--- config.mk ---
export PLATFORM = ihp-sg13g2
export DESIGN_NAME = regfile_dump_seq
export DESIGN_NICKNAME = d
export VERILOG_FILES = /design/src/rtl/regfile_dump_seq.sv
export SDC_FILE = /design/constraint.sdc
export NUM_CORES = 1
export LEC_CHECK = 0
export CORE_MARGIN = 17
export CORE_UTILIZATION = 39
export CTS_CLUSTER_SIZE = 8
export DETAILED_ROUTE_END_ITERATION = 8
export DONT_BUFFER_PORTS = 1
export PLACE_DENSITY = 0.67
export SLEW_MARGIN = 5
export SYNTH_ARGS = -nofsm -noshare
export SYNTH_HDL_FRONTEND = slang
export SYNTH_SLANG_ARGS = --single-unit
--- constraint.sdc ---
create_clock -name clk -period 1.2 [get_ports clk]
set_clock_uncertainty 0.2 [all_clocks]
set_input_delay 0.12 -clock clk [delete_from_list [all_inputs] [get_ports clk]]
set_output_delay 0.12 -clock clk [all_outputs]
set_load 0.02 [all_outputs]
--- src/rtl/regfile_dump_seq.sv ---
`default_nettype none
// ============================================================================
// Module   : regfile_dump_seq
// Brief    : Debug sequencer that walks the register-file read mux over an
//            index range. For each register it streams an index byte, then
//            the data bytes MSB first, over a valid/ready byte link to UART TX.
// Revision : 1.0 - initial release
// ============================================================================
module regfile_dump_seq #(
  // Register word width; legal values are 8, 16, 24 and 32.
  parameter int WIDTH = 32
) (
  input  logic             clk,
  input  logic             reset,
  input  logic             start,
  input  logic [4:0]       first_reg,
  input  logic [4:0]       last_reg,
  output logic [4:0]       rf_select,
  input  logic [WIDTH-1:0] rf_data,
  output logic [7:0]       tx_data,
  output logic             tx_valid,
  input  logic             tx_ready,
  output logic             busy,
  output logic             done
);

  localparam int         NBYTES    = WIDTH / 8;
  // Two bits cover the byte counter for up to four data bytes.
  localparam logic [1:0] BCNT_LAST = 2'(NBYTES - 1);

  typedef enum logic [2:0] {
    ST_IDLE      = 3'd0,
    ST_LOAD      = 3'd1,
    ST_SEND_IDX  = 3'd2,
    ST_SEND_DATA = 3'd3,
    ST_DONE      = 3'd4
  } state_t;

  state_t           state;
  logic [4:0]       idx;
  logic [4:0]       last;
  logic [1:0]       bcnt;
  logic [WIDTH-1:0] sh;

  logic [WIDTH-1:0] sh_next;
  logic [4:0]       idx_next;
  logic             handshake;

  // The byte that follows the current one, and the next index (wraps 31->0).
  assign sh_next   = sh << 8;
  assign idx_next  = idx + 5'd1;
  assign handshake = tx_valid & tx_ready;

  // Sequencer: state and every output are registered together here, so the
  // outputs change only on a state transition or an accepted byte.
  always_ff @(posedge clk) begin
    if (reset) begin
      state     <= ST_IDLE;
      idx       <= 5'd0;
      last      <= 5'd0;
      bcnt      <= 2'd0;
      sh        <= '0;
      rf_select <= 5'd0;
      tx_data   <= 8'd0;
      tx_valid  <= 1'b0;
      busy      <= 1'b0;
      done      <= 1'b0;
    end else begin
      case (state)
        ST_IDLE: begin
          if (start) begin
            idx       <= first_reg;
            last      <= last_reg;
            rf_select <= first_reg;
            busy      <= 1'b1;
            state     <= ST_LOAD;
          end
        end

        ST_LOAD: begin
          // The mux has had the whole cycle to settle on rf_select.
          sh       <= rf_data;
          tx_valid <= 1'b1;
          tx_data  <= {3'b000, idx};
          state    <= ST_SEND_IDX;
        end

        ST_SEND_IDX: begin
          if (handshake) begin
            bcnt    <= BCNT_LAST;
            tx_data <= sh[WIDTH-1 -: 8];
            state   <= ST_SEND_DATA;
          end
        end

        ST_SEND_DATA: begin
          if (handshake) begin
            sh <= sh_next;
            if (bcnt != 2'd0) begin
              bcnt    <= bcnt - 2'd1;
              tx_data <= sh_next[WIDTH-1 -: 8];
            end else if (idx == last) begin
              tx_valid  <= 1'b0;
              tx_data   <= 8'd0;
              rf_select <= 5'd0;
              busy      <= 1'b0;
              done      <= 1'b1;
              state     <= ST_DONE;
            end else begin
              idx       <= idx_next;
              rf_select <= idx_next;
              tx_valid  <= 1'b0;
              tx_data   <= 8'd0;
              state     <= ST_LOAD;
            end
          end
        end

        ST_DONE: begin
          done  <= 1'b0;
          state <= ST_IDLE;
        end

        default: begin
          state <= ST_IDLE;
        end
      endcase
    end
  end

endmodule
`default_nettype wire

Yosys cells after proc, flatten, opt, wreduce, memory -nomap -nowiden
Index checks and enable logic that the tools add are counted.
{ "op_classes": {"mux": 37, "eq_ne": 12, "add_sub_neg": 2, "bitwise": 1, "n_reduce_logical": 17} }
{ "op_table": {"columns": ["op", "count"], "rows": [
  ["$pmux W32 S2", 1],
  ["$mux W5", 7],
  ["$mux W32", 1],
  ["$mux W8", 3],
  ["$pmux W8 S3", 1],
  ["$pmux W5 S2", 2],
  ["$reduce_and A4 Y1", 4],
  ["$mux W3", 5],
  ["$ne A2 B2 Y1 const B", 7],
  ["$pmux W3 S4", 1],
  ["$reduce_and A5 Y1", 2],
  ["$reduce_bool A2 Y1", 5],
  ["$mux W1", 9],
  ["$eq A3 B2 Y1 const B", 2],
  ["$mux W2", 3],
  ["$pmux W1 S2", 3],
  ["$reduce_and A3 Y1", 2],
  ["$add A5 B1 Y5 const B", 1],
  ["$eq A5 B5 Y1", 1],
  ["$pmux W2 S2", 1],
  ["$reduce_and A2 Y1", 2],
  ["$eq A3 B1 Y1 const B", 1],
  ["$eq A3 B3 Y1 const B", 1],
  ["$logic_not A3 Y1", 1],
  ["3 further kinds", 3]
]} }
{ "word_totals": {"in_bits": 46, "register_bits": 63, "out_inout_bits": 16, "elab_cells": 79} }

Logic depth before layout (Yosys ltp)
Gate-level depths: netlist of the first run.
{ "logic_depth": {"ltp_word": 5, "mapped_depth": 8, "mapped_depth_nobuf": 5} }

Least setup slack after synthesis of the first run
No wires, ideal clock.
{ "synth_timing": {"path_type": "reg-to-reg", "start": "reg state[2]", "end": "reg idx[4]", "arrival_time_ns": 1.018, "n_path_buf": 3, "path_stages_with_launch": 9, "synth_period_minus_slack_ns": 1.337, "setup_slack_ns": -0.137, "path_cell_list": "dfrbpq_1 buf_8 nand3b_1 buf_2 or4_1 a22oi_1 buf_4 a21oi_2 a21o_1"} }
{ "synth_between": {"elab_chain_cells": 3, "word_cells_on_any_way": 9, "cone_classes": "eq/ne (5); mux (1); reduce/logical (3)"} }
{ "synth_rtl": {"columns": ["item", "line_no", "text"], "rows": [
  ["start: declaration", "39", "state_t state;"],
  ["start signal: assignment", "58", "state <= ST_IDLE;"],
  ["start signal: assignment", "76", "state <= ST_LOAD;"],
  ["start signal: assignment", "85", "state <= ST_SEND_IDX;"],
  ["$eq A3 B2 Y1 / $logic_not A3 Y1 (equally long branches)", "69", "case (state)"],
  ["$ne A2 B2 Y1 (no source line) / $reduce_bool A2 Y1 (equally long branches)", null, null],
  ["$reduce_and A5 Y1 (no source line)", null, null],
  ["end signal: assignment", "72", "idx <= first_reg;"],
  ["end signal: assignment", "110", "idx <= idx_next;"],
  ["end: declaration", "40", "logic [4:0] idx;"]
]} }
Several ways; a longest one is shown, not always the timed one.
A chain may end at the register's enable or synchronous reset.

Worst setup path in the final report of the first run
{ "layout_timing": {"start": "reg state[0]", "end": "reg tx_data[6]"} }
{ "layout_between": {"elab_chain_cells": 3, "word_cells_on_any_way": 8, "cone_classes": "eq/ne (5); mux (1); reduce/logical (2)"} }
{ "layout_rtl": {"columns": ["item", "line_no", "text"], "rows": [
  ["$eq A3 B2 Y1 / $eq A3 B1 Y1 (equally long branches)", "69", null],
  ["$ne A2 B2 Y1 (no source line) / $reduce_bool A3 Y1 (equally long branches)", null, null],
  ["$reduce_and A3 Y1 (no source line)", null, null],
  ["end signal: assignment", "84", "tx_data <= {3'b000, idx};"],
  ["end signal: assignment", "91", "tx_data <= sh[WIDTH-1 -: 8];"],
  ["end signal: assignment", "101", "tx_data <= sh_next[WIDTH-1 -: 8];"],
  ["end: declaration", "20", "output logic [7:0] tx_data,"]
]} }
Several ways; a longest one is shown, not always the timed one.

==> metrics.txt, run 1 <==
outcome=finished with violations; violated checks=max-fanout violations, negative setup slack; cts bufs inserted=17; Skew-Pair Late Insertion Delay=0.34 ns; io pins=62; clock sinks=63; TNS Setup=-2.52 ns; drt pass-1 iters=4; Startpoint Class=register; Comb power frac=0.172; grt ovf=0; vias=3005; Crit Path Class=register to register; H-tree levels=4; synth unique cells=29; worst path required time=1.22 ns; Register-to-Register Setup Slack=-0.11 ns; Final Slew Violations=0; final WL=13100 um; Final setup viols=45; vias in the first global route=2928; CTS tree=built; Leakage=462 nW; Hold Crit Class=input pin to register; # rows=32; buffers added on ports=0; unrepaired setup endpoints after global routing=yes; Max Cap Violations=0; clock share of power=0.272; CP max FO=8; Residual DRC=0; first-pass GRT wire length=18300 um; worst rel slew slack=0.923; CP arrival=1.33 ns; final-layout fill cell count=798; Core Util, Final=0.574; largest net degree at the start of global routing=56; die height=158 um; average size of a mapped cell=16.2 um^2; # diodes=0; Gate Count Post-Synth=373; P_int=0.00467 W; Yosys top cell by area=dfrbpq_1; worst-case vdd ir drop=9.48 mV; PnR worst setup slack=-0.109 ns; wire length per cell=24.3 um; Sw Pwr=0.00122 W; Die Width=158 um; Final Hold Vio Count=0; area grow syn2layout=42.7%; Power Dens Cells=685 nW/um^2; Max Clk Rate=0.764 GHz; DR vias/cell=5.56; Area contributors post-synth=dfrbpq_1 (51%), nor2_1 (8.8%), mux2_1 (6.9%), nor3_1 (5.1%), a21oi_1 (4.5%); fraction of layout instances using a drive strength above 1=0.207; fin crit period=1.31 ns; period utilization=1.09; Slew @ Worst Pin=0.193 ns; Fin Hold WS=0.0743 ns; max-fanout violation count=2; biggest regs=sh (32), tx_data (8); HPWL Detailed=8830 um; synthesis warning total=1; Post-DRT Antenna Nets=0; Root Buffer=buf_4; Tap Count=0; most frequent cells in the layout=tiehi (63), dfrbpq_1 (60), nor2_1 (56), dlygate4sd3_1 (46), buf_1 (32); Die ar.=25100 um^2; antenna violations before repair=0; critical path endpoint category=register; Largest register FFs=32; Reg power frac=0.556; commonest non-fill, non-tap cell in the layout=tiehi; GRT Util Overall=0.0667; #FFs+latches synth=63; top cell type's share of synthesized area=0.512; Largest Register=sh; Initial DRC Count=128; Final nets=587; mapped cell area=6030 um^2; Initial Utilization=0.402; register area share after synthesis=0.512; clock transition at the registers of the reported paths=0.03 ns; core area=15000 um^2; clk buf depth=2; Switching Fraction=0.207; GPL Wtd Cong=0.520
-- kinds of logic after synthesis --
family | after synthesis | share of synthesized area
muxes | 23 | 0.0692
other | 1 | 0.00120
AOI/OAI and AO/OA | 65 | 0.111
and+or+nand+nor | 173 | 0.236
buffers and inverters | 39 | 0.0488
xor gates and xnor gates | 9 | 0.0217
DFF | 63 | 0.512
-- Yosys cell counts --
library cell / instances
nor3_1: 34
tiehi: 1
nor4_1: 2
mux2_1: 23
xnor2_1: 2
nor2_2: 1
and2_1: 9
or2_1: 2
a22oi_1: 12
o21ai_1: 11
dfrbpq_1: 63
a21oi_1: 30
nor2_1: 73
and3_1: 2
a21oi_2: 1
buf_4: 1
nand3_1: 4
buf_8: 1
nand4_1: 2
inv_1: 12
nand3b_1: 3
buf_2: 5
a21o_1: 3
nand2_1: 30
or4_1: 2
a221oi_1: 8
xor2_1: 7
nand2b_1: 9
buf_1: 20
-- stage by stage --
step / cell area (um^2) / power [W] / setup WS, ns / cells
final: 8600 / 0.00589 / -0.109 / 540
after floorplan: 6480 / 0.00376 / -0.136 / 435
after CTS: 7510 / 0.00568 / -0.0689 / 490
after detailed placement: 6800 / 0.00401 / -0.119 / 463
after global placement: 6800 / 0.00399 / -0.0413 / 463
after global routing: 8600 / 0.00613 / -0.175 / 540
-- area by class of cell --
class                      instances  area [um^2]  area share
clock buffer                      17          392      0.0456
sequential                        63         3090       0.359
multi-input combinational        270         2920       0.339
tie                               63          457      0.0531
clock inverter                     1         5.44    0.000633
inverter                          12         67.1     0.00780
timing repair buffer             114         1670       0.195
-- power by group through the flow --
| stage | Clock (W) | Sequential, W | Combinational (W) |
|---|---|---|---|
| finish | 0.00160 | 0.00327 | 0.00102 |
| global route | 0.00173 | 0.00329 | 0.00111 |
| CTS | 0.00163 | 0.00328 | 0.000773 |
| detailed placement | 0 | 0.00330 | 0.000704 |
| global placement | 0 | 0.00330 | 0.000686 |
| floorplan | 0 | 0.00327 | 0.000492 |
-- path summary, 6_finish.rpt --
kind	startpoint	to	depth (start not counted)
max	state[0]	tx_data[6]	7
min reg2reg	last[3]	last[3]	2
max reg2reg	state[0]	tx_data[6]	7
min	last_reg[0]	last[0]	3
-- per-layer routing --
metal | vias up | wire, um | GRT usage
Metal4 | 0 | 189 | 0.000367
Metal2 | 1349 | 7450 | 0.160
Metal3 | 53 | 5450 | 0.111
Metal1 | 1603 | - | -
Metal5 | - | 0 | 0
-- critical path, stage by stage (launching register included) --
cell	delay, ns
dfrbpq_1	0.20
nand3b_1	0.15
buf_2	0.15
nor2_2	0.16
buf_1	0.11
a22oi_1	0.05
a21oi_1	0.07
and2_1	0.09
-- timing repair --
item / CTS / global route
setup endpoints to repair: 58 / 61
setup buffers: 7 / 7
hold buffers: 3 / 44
hold endpoints to repair: 63 / 54
resized for setup: 29 / 59
pin swaps: 27 / 21
Note: power is estimated with default switching activity, not from simulation.
==> inputs of run 2 (changes only) <==
Settings changed: REMOVE_ABC_BUFFERS set to 1.
==> run 2 against run 1 <==
Compared with the run above:
- the flow finishes with violations (negative hold slack, max-fanout violations, negative setup slack)
- fmax grew 2.4%
- power shrank 3.2%
- clock-buffer cell count is the same
- routed wire length shrank 9.1%
- global-route usage is essentially flat
- flip-flop and latch count is the same
- sequential share of layout area grew 4.1 points
- clock power is essentially flat
- largest power group unchanged
- highest routed layer unchanged
==> metrics.txt, run 2 (synthesis gave the netlist of run 1 again) <==
outcome=finished with violations; violated checks=negative hold slack, max-fanout violations, negative setup slack; commonest non-fill, non-tap cell in the layout=nor2_1; post-route cell area=7710 um^2 (-10%); grt ovf=0 (unchanged); Final setup viols=42 (-6.7%); fraction of layout instances using a drive strength above 1=0.171 (-0.0364); Die Width=158 um (unchanged); clock sinks=63 (unchanged); Crit Path Class=register to register; CP cell instances=nand3b_1 > or4_1 > a22oi_1 > buf_2 > a21oi_2 > a21o_1; critical path depth=6 (-1); Tap Count=0 (unchanged); crit-path leading delay family=simple AND/OR/NAND/NOR gates; most frequent cells in the layout=nor2_1 (69), tiehi (63), dfrbpq_1 (60), buf_1 (36), nor3_1 (31); wire length per cell=23.7 um (-2.5%); drt pass-1 iters=4 (unchanged); total power=0.00570 W (-3.2%); # diodes=0 (unchanged); worst rel slew slack=0.925 (+0.00169); biggest regs=sh (32), tx_data (8); CTS tree=built; Core Util, Final=0.515 (-0.0594); die height=158 um (unchanged); Critical-path top delay cell=or4_1; clk buf depth=2 (unchanged); vias=2747 (-8.6%); clock transition at the registers of the reported paths=0.03 ns (about the same); Leakage=498 nW (+8.0%); first-pass GRT wire length=18400 um (+0.15%); max incr delay on CP=0.21 ns (about the same); Reg-to-Reg Start=state[2]; cts bufs inserted=17 (unchanged); Reg power frac=0.573 (+0.017); Power Dens Cells=739 nW/um^2 (+7.9%); Largest Register=sh; # rows=32 (unchanged); PnR worst setup slack=-0.0785 ns (+0.0308 ns); fin crit period=1.28 ns (-0.0308 ns); max-fanout violation count=1 (-1); worst path bufs/invs=1 (-1); area grow syn2layout=28.0%; WHS Endpoint=idx[0]; worst-case vdd ir drop=21.5 mV (+130%); DR vias/cell=5.46 (-1.9%); H-tree levels=4 (unchanged); Max Clk Rate=0.782 GHz (+2.4%); Final nets=550 (-6.3%); Sw Pwr=0.00112 W (-8.6%); Startpoint Class=register; Final Slew Violations=0 (unchanged); HPWL Detailed=8890 um (+0.70%); Post-DRT Antenna Nets=0 (unchanged); Fin Hold WS=-0.349 ns (-0.424 ns); Initial DRC Count=155 (+21%); clock share of power=0.275 (+0.003); vias in the first global route=2775 (-5.2%); largest net degree at the start of global routing=56 (unchanged); Die ar.=25100 um^2 (unchanged); antenna violations before repair=0 (unchanged); Final Hold Vio Count=54 (+54); io pins=62 (unchanged); hold wc startpoint=reset; final WL=11900 um (-9.1%); period utilization=1.07 (-0.0257); R2R cell count=6 (-1); core area=15000 um^2 (unchanged); Comb power frac=0.152 (-0.020); buffers added on ports=0 (unchanged); Largest register FFs=32 (unchanged); GRT Util Overall=0.0663 (-0.000403); Root Buffer=buf_4; Slew @ Worst Pin=0.188 ns (-0.00423 ns); DP Area=6830 um^2 (+0.37%); TNS Setup=-1.14 ns (+1.37 ns); Max Cap Violations=0 (unchanged); CP arrival=1.29 ns (-0.04 ns); critical path endpoint category=register; P_int=0.00458 W (-1.8%); Hold Crit Class=input pin to register; unrepaired setup endpoints after global routing=yes; Residual DRC=0 (unchanged); Critical R2R Capture=idx[4]; worst path required time=1.21 ns (about the same); Worst Hold Depth=1 (-2); GPL Wtd Cong=0.512 (-1.7%); hold-fix buffers at CTS=4 (+1); Switching Fraction=0.196 (-0.0115); CP max FO=3 (-5); Initial Utilization=0.402 (unchanged); Skew-Pair Late Insertion Delay=0.33 ns (about the same); Register-to-Register Setup Slack=-0.08 ns (+0.03 ns)
run 2: changes by cell type in the layout (fill, tap and decap cells not counted), sizes merged:
cell / before / now
dlygate4sd3: 46 / 4
buf: 85 / 90
run 2: worst max-delay path by stage:
stage	slack, ns	end	from
global route	-0.14	idx[2]	state[2]
floorplan	-1.44	idx[4]	state[0]
detailed placement	-0.15	sh[19]	state[2]
finish	-0.08	idx[4]	state[2]
CTS	-0.06	tx_data[4]	state[1]
global placement	-0.1	tx_data[4]	state[1]
run 2: cell type report:
cell class / instances / area (um^2)
Inverter: 12 / 65.3
Tie cell: 63 / 457
Multi-Input combinational cell: 270 / 2780
Timing Repair Buffer: 77 / 927
Sequential cell: 63 / 3090
Clock buffer: 17 / 392
Clock inverter: 1 / 5.44
Fill cell: 859 / 7260
run 2: metal layers:
layer / GRT usage / vias up / wire length, um
Metal5: 0 / - / 0
Metal4: 0.000916 / 0 / 139
Metal3: 0.104 / 32 / 5100
Metal2: 0.167 / 1192 / 6660
Metal1: - / 1523 / -
run 2: power groups by stage:
stage / clock, W / combinational [W] / sequential, W
final: 0.00157 / 0.000867 / 0.00327
after global routing: 0.00170 / 0.000960 / 0.00329
after CTS: 0.00161 / 0.000777 / 0.00327
after detailed placement: 0 / 0.000704 / 0.00330
after global placement: 0 / 0.000685 / 0.00329
after floorplan: 0 / 0.000446 / 0.00328
run 2: what timing repair did:
item	4_1_cts	5_1_grt
setup buffers	4	5
resized for setup	38	28
pin swaps	13	11
hold endpoints to repair	63	54
setup endpoints to repair	56	57
run 2: metrics by stage:
step | std cells | worst slack (ns) | hold WS, ns
after floorplan | 408 | -1.44 | -0.0273
after global placement | 472 | -0.0985 | -0.0000411
after detailed placement | 472 | -0.153 | 0.000360
after CTS | 498 | -0.0572 | -0.344
after global routing | 503 | -0.142 | -0.360
final | 503 | -0.0785 | -0.349
